--- src/rtl/bus_pkg.sv ---
// Shared arbiter/mux definitions: state encodings, owner index width, no-owner code.
// Latency: none (types, constants and width helpers only).
// Backpressure: none.
//
// Package bus_pkg: common definitions for bus_arbiter and the shared bus mux.
// The mux uses owner index 0 for "no source" and i+1 for source i, so the
// index width must cover COUNT+1 codes.
package bus_pkg;

    // Arbiter FSM encoding. The fourth code is unused and recovers to idle.
    typedef logic [1:0] state_t;
    localparam state_t ST_IDLE  = 2'd0;
    localparam state_t ST_OWNED = 2'd1;
    localparam state_t ST_GAP   = 2'd2;

    // Owner index value meaning "nobody drives the bus".
    localparam int OWNER_NONE = 0;

    // Width of the mux owner index: codes 0..COUNT.
    function automatic int owner_w(input int count);
        return $clog2(count + 1);
    endfunction

    // Width of a source index / rotation pointer; at least one bit.
    function automatic int ptr_w(input int count);
        return (count > 1) ? $clog2(count) : 1;
    endfunction

endpackage

--- src/rtl/rr_pick.sv ---
// Round-robin pick: first requester at or above ptr, wrapping to the lowest index.
// Latency: purely combinational.
// Backpressure: none; the result follows req and ptr.
//
// Module rr_pick: the rotation pointer selects where the search starts. Sources
// at or above ptr take priority over sources below it, which gives the wrap.
module rr_pick
    import bus_pkg::*;
#(
    parameter int COUNT = 8,
    parameter int PW    = ptr_w(COUNT)
) (
    input  logic [COUNT-1:0] req_i,
    input  logic [PW-1:0]    ptr_i,
    output logic [PW-1:0]    winner_o,
    output logic             any_req_o
);

    logic          hi_found;
    logic [PW-1:0] hi_idx;
    logic [PW-1:0] lo_idx;

    // Scan high-to-low so the last hit kept is the lowest index in each window.
    always_comb begin
        hi_found = 1'b0;
        hi_idx   = '0;
        lo_idx   = '0;
        for (int j = COUNT - 1; j >= 0; j--) begin
            if (req_i[j]) begin
                lo_idx = PW'(j);
                if (j >= int'(ptr_i)) begin
                    hi_found = 1'b1;
                    hi_idx   = PW'(j);
                end
            end
        end
    end

    // No requester at or above ptr means the search wrapped to the lowest one.
    assign winner_o  = hi_found ? hi_idx : lo_idx;
    assign any_req_o = |req_i;

endmodule

--- src/rtl/bus_arbiter.sv ---
// Round-robin bus arbiter driving the mux one-hot enable, one dead cycle between owners.
// Latency: 1 clk from request sampled to enable; all outputs registered.
// Backpressure: freeze=1 holds every piece of state and output; timeout reads 0.
//
// Module bus_arbiter. Optional feature: define BUS_ARB_TIMEOUT_EN to bound the
// time one source may hold the bus while others wait (MAX_HOLD cycles). Without
// it, ownership lasts until the owner drops its request and timeout stays 0.
// reset_n asserts asynchronously; its release is expected to be synchronous to
// clk (provided by the reset controller upstream).
module bus_arbiter
    import bus_pkg::*;
#(
    parameter int  COUNT    = 8,
    parameter int  MAX_HOLD = 16,
    localparam int OW       = owner_w(COUNT)
) (
    input  logic             clk,
    input  logic             reset_n,
    input  logic [COUNT-1:0] req,
    input  logic             freeze,
    output logic [COUNT-1:0] enable,
    output logic [OW-1:0]    owner_idx,
    output logic             busy,
    output logic             timeout
);

    localparam int PW = ptr_w(COUNT);

    state_t           state_q, state_d;
    logic [PW-1:0]    ptr_q, ptr_d;
    logic [COUNT-1:0] enable_q, enable_d;
    logic [OW-1:0]    owner_q, owner_d;
    logic             busy_q, busy_d;

    logic [PW-1:0]    winner;
    logic             any_req;
    logic [PW-1:0]    ptr_next;
    logic [COUNT-1:0] winner_onehot;
    logic             owner_req;
    logic             grant;

`ifdef BUS_ARB_TIMEOUT_EN
    localparam int HW = $clog2(MAX_HOLD);

    logic [HW-1:0] hold_q, hold_d;
    logic          timeout_q, timeout_d;
    logic          other_req;
    logic          preempt;
`endif

    rr_pick #(
        .COUNT (COUNT),
        .PW    (PW)
    ) u_pick (
        .req_i     (req),
        .ptr_i     (ptr_q),
        .winner_o  (winner),
        .any_req_o (any_req)
    );

    // Next rotation start is just past the winner; with one source it stays 0.
    assign ptr_next = (winner == PW'(COUNT - 1)) ? '0 : winner + PW'(1);

    // The owner is identified by its enable bit, so no separate index register.
    assign owner_req = |(req & enable_q);

`ifdef BUS_ARB_TIMEOUT_EN
    assign other_req = |(req & ~enable_q);
`endif

    // Decode the arbitration winner into the mux enable pattern.
    always_comb begin
        winner_onehot         = '0;
        winner_onehot[winner] = 1'b1;
    end

    // FSM: arbitrate in IDLE/GAP, hold or release in OWNED, nothing moves when frozen.
    always_comb begin
        state_d  = state_q;
        ptr_d    = ptr_q;
        enable_d = enable_q;
        owner_d  = owner_q;
        busy_d   = busy_q;
        grant    = 1'b0;
`ifdef BUS_ARB_TIMEOUT_EN
        preempt  = 1'b0;
`endif
        if (!freeze) begin
            case (state_q)
                ST_IDLE, ST_GAP: begin
                    if (any_req) begin
                        state_d  = ST_OWNED;
                        ptr_d    = ptr_next;
                        enable_d = winner_onehot;
                        owner_d  = OW'(winner) + OW'(1);
                        busy_d   = 1'b1;
                        grant    = 1'b1;
                    end else begin
                        // Nothing to grant: a gap with no takers settles to idle.
                        state_d  = ST_IDLE;
                        enable_d = '0;
                        owner_d  = OW'(OWNER_NONE);
                        busy_d   = 1'b0;
                    end
                end
                ST_OWNED: begin
                    if (!owner_req) begin
                        // Owner let go; the bus goes dead for one cycle.
                        state_d  = ST_GAP;
                        enable_d = '0;
                        owner_d  = OW'(OWNER_NONE);
                        busy_d   = 1'b0;
                    end
`ifdef BUS_ARB_TIMEOUT_EN
                    else if ((hold_q == HW'(MAX_HOLD - 1)) && other_req) begin
                        // Held too long while others wait; ptr already points past
                        // this owner, so it rejoins the rotation at the back.
                        state_d  = ST_GAP;
                        enable_d = '0;
                        owner_d  = OW'(OWNER_NONE);
                        busy_d   = 1'b0;
                        preempt  = 1'b1;
                    end
`endif
                end
                default: begin
                    state_d  = ST_IDLE;
                    enable_d = '0;
                    owner_d  = OW'(OWNER_NONE);
                    busy_d   = 1'b0;
                end
            endcase
        end
    end

`ifdef BUS_ARB_TIMEOUT_EN
    // Hold counter: restarts on each grant, counts unfrozen owned cycles, saturates.
    always_comb begin
        hold_d    = hold_q;
        timeout_d = 1'b0;
        if (!freeze) begin
            if (grant) begin
                hold_d = '0;
            end else if (state_q == ST_OWNED) begin
                if (preempt) begin
                    timeout_d = 1'b1;
                end else if (hold_q != HW'(MAX_HOLD - 1)) begin
                    hold_d = hold_q + HW'(1);
                end
            end
        end
    end

    // Hold counter and timeout pulse registers.
    always_ff @(posedge clk or negedge reset_n) begin
        if (!reset_n) begin
            hold_q    <= '0;
            timeout_q <= 1'b0;
        end else begin
            hold_q    <= hold_d;
            timeout_q <= timeout_d;
        end
    end

    assign timeout = timeout_q;
`else
    assign timeout = 1'b0;
`endif

    // FSM, pointer and registered mux-facing outputs.
    always_ff @(posedge clk or negedge reset_n) begin
        if (!reset_n) begin
            state_q  <= ST_IDLE;
            ptr_q    <= '0;
            enable_q <= '0;
            owner_q  <= OW'(OWNER_NONE);
            busy_q   <= 1'b0;
        end else begin
            state_q  <= state_d;
            ptr_q    <= ptr_d;
            enable_q <= enable_d;
            owner_q  <= owner_d;
            busy_q   <= busy_d;
        end
    end

    assign enable    = enable_q;
    assign owner_idx = owner_q;
    assign busy      = busy_q;

    // The mux never sees two enables at once.
    a_onehot: assert property (@(posedge clk) disable iff (!reset_n) $onehot0(enable_q));

    // Owner index and enable always describe the same source.
    a_owner_match: assert property (@(posedge clk) disable iff (!reset_n)
        ((enable_q == '0) == (owner_q == OW'(OWNER_NONE))) && (busy_q == (enable_q != '0)));

    // Parameter legality.
    a_params: assert property (@(posedge clk) (COUNT >= 1) && (MAX_HOLD >= 2));

endmodule
--- config.mk ---
export PLATFORM = asap7
export DESIGN_NAME = bus_arbiter
export DESIGN_NICKNAME = d
export VERILOG_FILES = /design/src/rtl/bus_pkg.sv /design/src/rtl/rr_pick.sv /design/src/rtl/bus_arbiter.sv
export SDC_FILE = /design/constraint.sdc
export NUM_CORES = 1
export LEC_CHECK = 0
export ABC_AREA = 1
export BUFFER_PORTS_ARGS = -buffer_cell BUFx3_ASAP7_75t_R
export CAP_MARGIN = 20
export CORE_ASPECT_RATIO = 2
export CORE_MARGIN = 2
export CORE_UTILIZATION = 45
export CORNER = TC
export CTS_CLUSTER_DIAMETER = 20
export DETAILED_ROUTE_END_ITERATION = 12
export PLACE_DENSITY_LB_ADDON = 0.05
export SKIP_LAST_GASP = 1
export SLEW_MARGIN = 40
export SYNTH_ARGS = -nofsm -noshare
export SYNTH_HDL_FRONTEND = slang
export SYNTH_SLANG_ARGS = --single-unit
--- constraint.sdc ---
# times in ps, capacitances in fF
create_clock -name clk -period 370 [get_ports clk]
set_input_delay 37 -clock clk [delete_from_list [all_inputs] [get_ports clk]]
set_output_delay 37 -clock clk [all_outputs]
set_load 5 [all_outputs]
## Yosys cells after proc, flatten, opt, wreduce, memory -nomap -nowiden

Cells that the tools add are included.

| word-level totals | value |
|---|---|
| input port bits | 11 |
| bits in registers | 18 |
| output and inout bits | 14 |
| logic and storage cells | 82 |

| operators by class | value |
|---|---|
| muxes and demuxes | 53 |
| reductions and logical operators | 7 |
| equality and inequality tests | 4 |
| bitwise operators | 2 |
| $lt $le $gt $ge | 9 |
| $add $sub $neg | 2 |

Operator list:

| operator | count |
|---|---|
| $mux W3 | 24 |
| $mux W1 | 19 |
| $mux W8 | 2 |
| $pmux W8 S2 | 1 |
| $reduce_or A8 Y1 | 2 |
| $ge A3 B3 Y1 const A | 3 |
| $and A8 B8 Y8 | 1 |
| $mux W4 | 2 |
| $pmux W4 S2 | 1 |
| $ge A1 B3 Y1 const A | 2 |
| $ge A2 B3 Y1 const A | 2 |
| $add A3 B1 Y4 const B | 1 |
| $lt A3 B4 Y1 const B | 1 |
| $pmux W2 S2 | 1 |
| $add A3 B1 Y3 const B | 1 |
| $demux W1 S3 | 1 |
| $eq A3 B3 Y1 const B | 1 |
| $ge A3 B1 Y1 const B | 1 |
| $reduce_and A3 Y1 | 1 |
| $eq A2 B1 Y1 const B | 1 |
| $eq A2 B2 Y1 const B | 1 |
| $logic_not A2 Y1 | 1 |
| $mux W2 | 1 |
| $ne A2 B2 Y1 const B | 1 |
| other kinds (5) | 5 |

## Longest topological paths before layout

Gate-level depths: netlist (run 1).

| logic depth | value |
|---|---|
| word-level depth | 22 |
| gate-level depth with buffers | 12 |
| depth with buffers taken out | 11 |

## Hierarchy

From an unflattened synthesis (run 1), not the netlist that was laid out.

| unflattened totals | value |
|---|---|
| cell total of the unflattened synthesis | 174 |
| area total of the unflattened synthesis | 20.660 sq um |

Modules (own cells, without submodules):

| module | cells each | sequential area each (sq um) | area each (sq um) | times used |
|---|---|---|---|---|
| bus_arbiter | 121 | 6.065 | 15.659 | 1 |
| rr_pick | 53 | 0.000 | 5.001 | 1 |

## Worst setup path after synthesis (run 1)

OpenSTA, ideal clock, no wires.

| path | value |
|---|---|
| path type | reg2reg |
| start | reg ptr_q[0] |
| end | reg owner_q[2] (netlist: owner_idx[2]) |
| period minus slack after synthesis | 316.3 ps |
| required time | 344.8 ps |
| slack | 53.7 ps |
| setup time | 25.2 ps |
| arrival time | 291.0 ps |
| buffers on the path | 0 |
| stages on the path, launching flop included | 11 |
| path through | DFFASRHQNx1 NOR2x1 OAI21x1 NOR2x2 NAND3x2 NOR2x1 AOI21x1 INVx5 NAND2x2 NAND2x2 OAI21x1 |

| between the ends | value |
|---|---|
| longest elaborated chain between the ends | 19 |
| elaborated cells between the ends (all ways) | 39 |
| those cells by class | add/sub: 1; order compare: 7; mux: 31 |

RTL lines:

| item | RTL line | source |
|---|---|---|
| from (decl) | bus_arbiter.sv:30 | `logic [PW-1:0] ptr_q, ptr_d;` |
| from (signal assigned) | bus_arbiter.sv:180 | `ptr_q <= ptr_d;` |
| $ge A3 B3 Y1 | rr_pick.sv:31 | `if (j >= int'(ptr_i)) begin` |
| $mux W3 / $mux W1 (equally long branches) | rr_pick.sv:31 |  |
| $mux W3 / $mux W1 (equally long branches) | rr_pick.sv:29 | `if (req_i[j]) begin` |
| $mux W3 / $mux W1 (equally long branches) | rr_pick.sv:31 |  |
| $mux W3 / $mux W1 (equally long branches) | rr_pick.sv:29 |  |
| $mux W3 / $mux W1 (equally long branches) | rr_pick.sv:31 |  |
| $mux W3 / $mux W1 (equally long branches) | rr_pick.sv:29 |  |
| $mux W3 / $mux W1 (equally long branches) | rr_pick.sv:31 |  |
| [... 3 more ...] | -- |  |
| $mux W3 / $mux W1 (equally long branches) | rr_pick.sv:31 |  |
| $mux W3 / $mux W1 (equally long branches) | rr_pick.sv:29 |  |
| $mux W3 / $mux W1 (equally long branches) | rr_pick.sv:31 |  |
| $mux W3 / $mux W1 (equally long branches) | rr_pick.sv:29 |  |
| $mux W3 (*) | rr_pick.sv:40 | `assign winner_o = hi_found ? hi_idx : lo_idx;` |
| $add A3 B1 Y4 (*) | bus_arbiter.sv:95 | `owner_d = OW'(winner) + OW'(1);` |
| $mux W4 (*) | bus_arbiter.sv:91 | `if (any_req) begin` |
| $pmux W4 S2 (*) | bus_arbiter.sv:89 | `case (state_q)` |
| to (signal assigned) | bus_arbiter.sv:176 | `owner_q <= OW'(OWNER_NONE);` |
| to (signal assigned) | bus_arbiter.sv:182 | `owner_q <= owner_d;` |
| to (decl) | bus_arbiter.sv:32 | `logic [OW-1:0] owner_q, owner_d;` |

Every way passes the cells marked *; elsewhere a longest branch is shown, timed or not.
A chain may end at the register's enable or synchronous reset.

## Final worst setup path (run 1)

| path | value |
|---|---|
| start | reg ptr_q[2] |
| end | reg owner_q[2] (netlist: owner_idx[2]) |

Same word-level chain as after synthesis.

==> out/metrics.csv, run 1 <==
metric,value,unit
port buffer count,23,
H-Tree Level Count,1,
slew margin rel.,71.0,%
"Cell Chain, Critical Path",NAND2x1 -> OAI21x1 -> NOR2x2 -> NAND3x2 -> INVx2 -> NOR2x1 -> AOI21x1 -> BUFx3 -> OAI21x1 -> NAND2x2 -> OAI21x1,
CP startpoint,ptr_q[2]$_DFFE_PN0P_,
multi-input logic area,9.39,sq um
Final min period,340,ps
Layout area overhead,26.0,%
clk root buf,BUFx2,
IO Count,25,
die height,12.9,um
Clock transition at path regs,28,ps
number of global-route vias before repair,1247,
largest net degree at the start of global routing,17,
R2R setup slack,30,ps
crit path capture,owner_idx[2]$_DFFE_PN0P_,
via count,1289,
# diodes,0,
RSZ-0062 raised after global routing,no,
distinct cell type count after synthesis,24,
fraction of layout cells with a size suffix above 1,24.4,%
Worst Path Required,400,ps
CP max stage cell,DFFASRHQNx1,
# nets final,193,
die width,8.43,um
largest cells by area after synthesis,"DFFASRHQNx1 (34%), OAI21x1 (11%), INVx1 (7.4%)",
leading area contributor after synthesis,DFFASRHQNx1,
Reg2Reg Depth,11,
pre-CTS setup slack,28.9,ps
CP Capture Type,flip-flop,
Vias/cell,5.28,
final hold vios,0,
worst r2r dst,owner_idx[2]$_DFFE_PN0P_,
period utilization,92.0,%
Max Slew Vio Count,0,
Fill cells,223,
TritonCTS clock tree,done,
Skew-Pair Late Insertion Delay,44,ps
CP arrival,370,ps
max incr delay on CP,98,ps
CTS-repair resized insts,0,
peak supply drop,0.00558,V
"commonest cells after routing, fill and taps aside","INVx1 (30), BUFx3 (26), OAI21x1 (16), DFFASRHQNx1 (16), TIEHIx1 (16)",
die area,108,sq um
"most used cell, CP",OAI21x1,
sequential area share after synthesis,34.4,%
"most common cell after layout, fill and taps aside",INVx1,
post-synth top area share,34.4,%
Core ar.,37.3,sq um
Post-Syn Instances,140,
DRT antenna net count,0,
1st-iter DRT viols,27,
"Power, Total",0.378,mW
WL final,367,um
Setup CP Type,flip-flop to flip-flop,
"Cell Area, Synth",17.6,sq um
Post-DP HPWL,319,um
num rows,32,
max-cap viol count,0,
PnR worst setup slack,29.6,ps
Critical path buffers and inverters,2,
crit path max fanout,7,
register area,6.07,sq um
global-route wire length before repair,593,um
# clock sinks,16,
reg2reg start,ptr_q[2]$_DFFE_PN0P_,
"CP delay by family, top",flip-flops,
gr usage total,4.25,%
routability cong.,0.535,
Avg WL per Cell,1.50,um
worst hold path type,input port to asynchronous set/reset pin,
synthesized flop and latch total,16,
CP Depth,11,
effective utilization at floorplan,47.2,%
Final Core Density,59.5,%
total negative slack,0,ps
Worst-Margin Slew,92.7,ps
outcome,finished clean,
startpoint types,flip-flop,
Setup Viol. Count Final,0,
first-pass detailed-route iteration total,2,
Pwr Density,17000,mW/mm^2
DRC Markers,0,
Leakage,14.4,nW
Congestion Overflow GR,0,
maximum clock rate,2.94,GHz
Ys Warns,1,
CTS Buf Count,3,
clock tree buffer depth,2,
Post-Route Skew,3.93,ps
syn_area_per_cell,0.126,sq um
flip-flops by register name, summed over array words and instances, names as in the netlist:
signal     cells
ptr_q          3
busy           1
enable         8
owner_idx      3
state_q        1
how the worst min path moves through the flow:
stage                     startpoint                     end  slack [ps]  depth (start not counted)
after floorplan              reset_n        busy$_DFFE_PN0P_          16                          0
after global placement       reset_n  state_q[1]$_DFFE_PN0P_          40                          1
after detailed placement     reset_n  state_q[1]$_DFFE_PN0P_          40                          1
after CTS                    reset_n  state_q[1]$_DFFE_PN0P_           3                          2
after global routing         reset_n  state_q[1]$_DFFE_PN0P_           3                          2
final                        reset_n        busy$_DFFE_PN0P_           2                          2
through the flow:
| stage | cell area, sq um | hold WS, ps | cells |
|---|---|---|---|
| 4_1_cts | 22.2 | 3.21 | 244 |
| 3_3_place_gp | 21.9 | 40.2 | 240 |
| 6_report | 22.2 | 1.92 | 244 |
| 5_1_grt | 22.2 | 2.76 | 244 |
| 2_1_floorplan | 18.3 | 15.8 | 155 |
| 3_5_place_dp | 21.9 | 40.1 | 240 |
layer usage:
| layer | track usage [%] | wire length, um | vias up |
|---|---|---|---|
| M3 | 9.13 | 194 | 52 |
| M7 | 0 | 0 | - |
| M4 | 1.67 | 34 | 12 |
| M2 | 8.26 | 125 | 723 |
| M1 | - | - | 502 |
| M5 | 1.45 | 13 | 0 |
| M6 | 0 | 0 | 0 |
report_power, final:
group	switching (mW)	internal (mW)	total [mW]
sequential	0.0238	0.0777	0.102
clock	0.0154	0.00845	0.0238
combinational	0.162	0.0900	0.252
kinds of logic after synthesis:
logic type                count (synthesis)  share of synthesized area [%]
xor gates and xnor gates                  1                          0.910
and+or+nand+nor                          42                           23.7
DFF                                      16                           34.4
AOI/OAI and AO/OA                        41                           28.6
buffers and inverters                    38                           11.8
other                                     2                          0.496
final cells by class:
type | count | share of cell area, %
Tap cell | 64 | 8.40
Timing Repair Buffer | 27 | 10.6
Tie cell | 17 | 3.35
Inverter | 33 | 7.09
Multi-Input combinational cell | 84 | 42.3
Clock buffer | 3 | 0.985
Sequential cell | 16 | 27.3
cell usage after synthesis:
library cell and number:
AO21x1 4, DFFASRHQNx1 16, OR2x2 1, AOI221x1 2, INVx2 1, NAND2x1 15
INVx1 30, OAI21x1 16, NOR2x1 12, INVx5 2, TIEHIx1 1, AND2x2 3
OAI22x1 6, BUFx6f 2, AND4x1 1, AO22x1 2, AOI21x1 11, NAND3x2 1
NOR2x2 2, OR3x1 4, NAND2x2 3, BUFx2 3, XOR2x2 1, TIELOx1 1
repair_timing:
action                                 4_1_cts  5_1_grt
endpoints found under the hold margin       16        0
setup buffers                                0        0
hold buffers                                 1        0
setup endpoints to repair                    0        0
worst reg2reg max path, stage delays in order (launching register included):
cell	delay, ps
DFFASRHQNx1	98
NAND2x1	27
OAI21x1	28
NOR2x2	22
NAND3x2	19
INVx2	12
NOR2x1	12
AOI21x1	26
BUFx3	35
OAI21x1	20
NAND2x2	13
OAI21x1	13
No activity file was read; power rests on OpenSTA's default activity.
==> inputs of run 2 (changes only) <==
CTS_BUF_LIST = BUFx4_ASAP7_75t_R BUFx8_ASAP7_75t_R   (was unset)
SLEW_MARGIN = unset   (was 40)
==> out/metrics.csv, run 2 (synthesis results as in run 1) <==
metric,value,unit,change
num rows,32,,unchanged
# Post-CTS Setup Buffers,0,,unchanged
Max Slew Vio Count,0,,unchanged
# clock sinks,16,,unchanged
WL M4,37,um,+8.8%
effective utilization at floorplan,47.2,%,unchanged
clk root buf,BUFx4,,
max-cap viol count,0,,unchanged
Setup CP Type,flip-flop to flip-flop,,
outcome,finished clean,,
Worst-Margin Slew,92.4,ps,-0.340 ps
period utilization,91.5,%,-0.46 points
max reg flops,8,,unchanged
DRT antenna net count,0,,unchanged
final hold vios,0,,unchanged
first-pass detailed-route iteration total,2,,unchanged
pre-CTS setup slack,28.9,ps,unchanged
Avg WL per Cell,1.51,um,+0.27%
CP arrival,373,ps,+3 ps
Pwr Density,17100,mW/mm^2,+0.67%
die area,108,sq um,unchanged
total negative slack,0,ps,unchanged
"Cell Chain, Critical Path",NAND2x1 -> OAI21x1 -> NOR2x2 -> NAND3x2 -> INVx2 -> NOR2x1 -> AOI21x1 -> BUFx3 -> OAI21x1 -> NAND2x2 -> OAI21x1,,
"CP delay by family, top",flip-flops,,
number of global-route vias before repair,1272,,+2.0%
Core ar.,37.3,sq um,unchanged
crit path max fanout,7,,unchanged
Final min period,339,ps,-1.71 ps
Leakage,14.7,nW,+2.0%
largest net degree at the start of global routing,10,,-7
CP Capture Type,flip-flop,,
routability cong.,0.535,,unchanged
PnR worst setup slack,31.3,ps,+1.71 ps
Critical path buffers and inverters,2,,unchanged
Setup Viol. Count Final,0,,unchanged
Fill cells,219,,-1.8%
CTS-repair resized insts,0,,unchanged
die height,12.9,um,unchanged
Clock transition at path regs,19,ps,-9 ps
peak supply drop,0.00560,V,+0.25%
IO Count,25,,unchanged
1st-iter DRT viols,26,,-3.7%
"most common cell after layout, fill and taps aside",INVx1,,
"commonest cells after routing, fill and taps aside","INVx1 (30), BUFx3 (26), OAI21x1 (16), DFFASRHQNx1 (16), TIEHIx1 (16)",,
port buffer count,23,,unchanged
WL final,371,um,+1.1%
max incr delay on CP,96,ps,-3 ps
CP max stage cell,DFFASRHQNx1,,
# nets final,195,,+1.0%
via count,1281,,-0.62%
H-Tree Level Count,1,,unchanged
RSZ-0062 raised after global routing,no,,
Skew-Pair Late Insertion Delay,50,ps,+6 ps
Post-Route Skew,2.88,ps,-1.05 ps
# diodes,0,,unchanged
slew margin rel.,71.1,%,+0.11 points
startpoint types,flip-flop,,
TritonCTS clock tree,done,,
worst hold path type,input port to asynchronous set/reset pin,,
wire length on M2,124,um,-0.80%
clock tree buffer depth,2,,unchanged
fraction of layout cells with a size suffix above 1,25.3,%,+0.83 points
Vias/cell,5.21,,-1.4%
gr usage total,4.35,%,+0.10 points
Congestion Overflow GR,0,,unchanged
DRC Markers,0,,unchanged
hold_ws,10.5,ps,+8.54 ps
"most used cell, CP",OAI21x1,,
Worst Path Required,405,ps,+5 ps
CTS Buf Count,3,,unchanged
die width,8.43,um,unchanged
Post-DP HPWL,319,um,unchanged
maximum clock rate,2.95,GHz,+0.51%
Layout area overhead,27.3,%,
WL M3,195,um,+0.52%
global-route wire length before repair,604,um,+1.9%
hold_buf cts,3,,+2
## run 2: cell types whose count changed in the layout (fill, tap and decap cells not counted)
cell   delta
BUFx4     +3
BUFx2     -1
## run 2: path summary, 6_finish.rpt
| path | startpoint | to | slack, ps | depth (start not counted) |
|---|---|---|---|---|
| max reg2reg | ptr_q[2]$_DFFE_PN0P_ | owner_idx[2]$_DFFE_PN0P_ | 31 | 11 |
| max | ptr_q[2]$_DFFE_PN0P_ | owner_idx[2]$_DFFE_PN0P_ | 31 | 11 |
| max in group asynchronous | reset_n | owner_idx[0]$_DFFE_PN0P_ | 312 | 4 |
| min | reset_n | enable[4]$_DFFE_PN0P_ | 10 | 3 |
| min reg2reg | owner_idx[0]$_DFFE_PN0P_ | owner_idx[0]$_DFFE_PN0P_ | 57 | 1 |
| min in group clk | freeze | enable[7]$_DFFE_PN0P_ | 21 | 4 |
## run 2: power breakdown
part / switching (mW) / total (mW) / internal (mW)
clock: 0.0152 / 0.0299 / 0.0147
combinational: 0.162 / 0.253 / 0.0903
sequential: 0.0238 / 0.102 / 0.0780
## run 2: area by class of cell
type / count / area (sq um) / share of cell area (%)
Timing Repair Buffer: 29 / 2.49 / 11.1
Inverter: 33 / 1.57 / 7.02
Multi-Input combinational cell: 84 / 9.39 / 41.8
Tap cell: 64 / 1.87 / 8.32
Clock buffer: 3 / 0.306 / 1.36
Tie cell: 17 / 0.744 / 3.31
Sequential cell: 16 / 6.07 / 27.0
## run 2: per-stage QoR
step / util, % / instances / total power, mW / cell area [sq um]
2_1_floorplan: - / 155 / 0.308 / 18.3
4_1_cts: 60.1 / 246 / 0.387 / 22.4
5_1_grt: 60.1 / 246 / 0.399 / 22.4
3_3_place_gp: 58.7 / 240 / 0.356 / 21.9
3_5_place_dp: 58.7 / 240 / 0.357 / 21.9
6_report: 60.1 / 246 / 0.384 / 22.4
## run 2: per-layer routing
| metal | track usage, % | vias to the layer above | share of wire [%] |
|---|---|---|---|
| M1 | - | 506 | - |
| M2 | 8.46 | 708 | 33 |
| M3 | 9.24 | 55 | 53 |
| M4 | 1.78 | 12 | 10 |
| M5 | 1.56 | 0 | 3.5 |
| M6 | 0 | 0 | 0 |
| M7 | 0 | - | 0 |
## run 2: worst min-delay path: stages
cell   delay (ps)
BUFx2          13
BUFx2          16
BUFx3          23
==> inputs of run 3 (changes only) <==
CELL_PAD_IN_SITES_DETAIL_PLACEMENT = 1   (was unset)
CELL_PAD_IN_SITES_GLOBAL_PLACEMENT = 2   (was unset)
CORE_UTILIZATION = 37   (was 45)
==> out/metrics.csv, run 3 (synthesis results as in run 1) <==
metric,value,unit,change
slew margin rel.,70.3,%,-0.78 points
Final Core Density,49.6,%,-10 points
total negative slack,0,ps,unchanged
# nets final,192,,-1.5%
largest net degree at the start of global routing,17,,+7
first-pass detailed-route iteration total,2,,unchanged
via count,1252,,-2.3%
period utilization,95.5,%,+4.0 points
crit path max fanout,7,,unchanged
Core ar.,45.4,sq um,+22%
die width,8.88,um,+5.4%
global-route wire length before repair,690,um,+14%
H-Tree Level Count,1,,unchanged
hold_ws,17.9,ps,+7.45 ps
Final min period,353,ps,+14.7 ps
Pwr Density,17400,mW/mm^2,+1.3%
maximum clock rate,2.83,GHz,-4.2%
"commonest cells after routing, fill and taps aside","INVx1 (30), BUFx3 (24), OAI21x1 (16), DFFASRHQNx1 (16), TIEHIx1 (16)",,
WL M4,26,um,-30%
register area,6.07,sq um,unchanged
CP Capture Type,flip-flop,,
Hold Path Depth,4,,
placed inst area,21.9,sq um,unchanged
dpl cells,244,,+1.7%
IO Count,25,,unchanged
number of global-route vias before repair,1354,,+6.4%
final hold vios,0,,unchanged
WL M3,262,um,+34%
Avg WL per Cell,1.74,um,+15%
# diodes,0,,unchanged
multi-input logic area,9.39,sq um,unchanged
worst hold path type,input port to flip-flop,,
Leakage,14.7,nW,-0.41%
1st-iter DRT viols,19,,-27%
Worst-Margin Slew,94.9,ps,+2.50 ps
TritonCTS clock tree,done,,
fraction of layout cells with a size suffix above 1,24.4,%,-0.83 points
Max Slew Vio Count,0,,unchanged
die height,13.8,um,+7.1%
Reg2Reg Depth,11,,unchanged
Congestion Overflow GR,0,,unchanged
Post-Route Skew,2.46,ps,-0.420 ps
wire length on M2,128,um,+3.2%
startpoint types,flip-flop,,
DRT antenna net count,0,,unchanged
"most common cell after layout, fill and taps aside",INVx1,,
Fill cells,353,,+61%
routability cong.,0.526,,-1.6%
Worst Path Required,402,ps,-3 ps
# Post-CTS Setup Buffers,0,,unchanged
DRC Markers,0,,unchanged
max reg flops,8,,unchanged
gr usage total,4.47,%,+0.12 points
RSZ-0062 raised after global routing,no,,
clk root buf,BUFx4,,
die area,122,sq um,+13%
WL final,435,um,+17%
Layout area overhead,27.9,%,
num rows,35,,+9.4%
peak supply drop,0.00537,V,-4.0%
Vias/cell,5.01,,-3.8%
Post-DP HPWL,388,um,+22%
Setup Viol. Count Final,0,,unchanged
CP arrival,385,ps,+12 ps
Skew-Pair Late Insertion Delay,51,ps,about the same
Setup CP Type,flip-flop to flip-flop,,
clock tree buffer depth,2,,unchanged
Clock transition at path regs,20,ps,about the same
port buffer count,23,,unchanged
CTS-repair resized insts,0,,unchanged
outcome,finished clean,,
# clock sinks,16,,unchanged
post-route insts no fill,250,,+1.6%
effective utilization at floorplan,38.8,%,-8.4 points
Final Instance Area,22.5,sq um,+0.46%
max-cap viol count,0,,unchanged
CTS Buf Count,3,,unchanged
## run 3: cell types whose count changed in the layout (fill, tap and decap cells not counted)
cell	previous run	this run
BUFx2	3	2
BUFx3	26	24
BUFx8	0	1
## run 3: cell type report
class                      count  share of cell area (%)
tap                           70                    9.06
inverter                      33                    6.99
timing repair buffer          26                    9.96
multi-input combinational     84                    41.7
tie                           17                    3.30
clock buffer                   4                    2.13
sequential                    16                    26.9
## run 3: worst max-delay path, cell delays in order (launching register included)
cell and delay, ps:
DFFASRHQNx1 94, NAND2x1 37, OAI21x1 26, NOR2x2 21
NAND3x2 14, INVx2 12, NOR2x1 12, AOI21x1 48
INVx5 22, NAND2x2 20, NAND2x2 12, OAI21x1 13
## run 3: routing by layer
metal | up-vias | global-route usage, % | share of wire (%)
M1 | 501 | - | -
M2 | 675 | 7.06 | 29
M3 | 59 | 11.0 | 60
M4 | 17 | 1.45 | 6.0
M5 | 0 | 1.71 | 4.1
M6 | 0 | 0 | 0
M7 | - | 0 | 0
## run 3: final timing paths
path	start	to	slack (ps)
max in group asynchronous	reset_n	enable[0]$_DFFE_PN0P_	329
min in group asynchronous	reset_n	owner_idx[0]$_DFFE_PN0P_	19
min	freeze	enable[7]$_DFFE_PN0P_	18
min reg2reg	owner_idx[0]$_DFFE_PN0P_	owner_idx[0]$_DFFE_PN0P_	58
max reg2reg	ptr_q[2]$_DFFE_PN0P_	owner_idx[2]$_DFFE_PN0P_	17
max	ptr_q[2]$_DFFE_PN0P_	owner_idx[2]$_DFFE_PN0P_	17
## run 3: what timing repair did
item	CTS	global route
hold endpoints to repair	16	0
hold buffers	2	0
endpoints found under the setup margin	0	0
## run 3: per-stage QoR
step	setup slack, ps	total power, mW
after floorplan	53.7	0.308
after global placement	20.7	0.352
after detailed placement	12.7	0.355
after CTS	16.3	0.395
after global routing	4.58	0.408
final	16.7	0.391
## run 3: power by group
group	total [mW]	switching, mW	internal [mW]
Combinational	0.249	0.162	0.0864
Sequential	0.102	0.0244	0.0779
Clock	0.0402	0.0166	0.0237
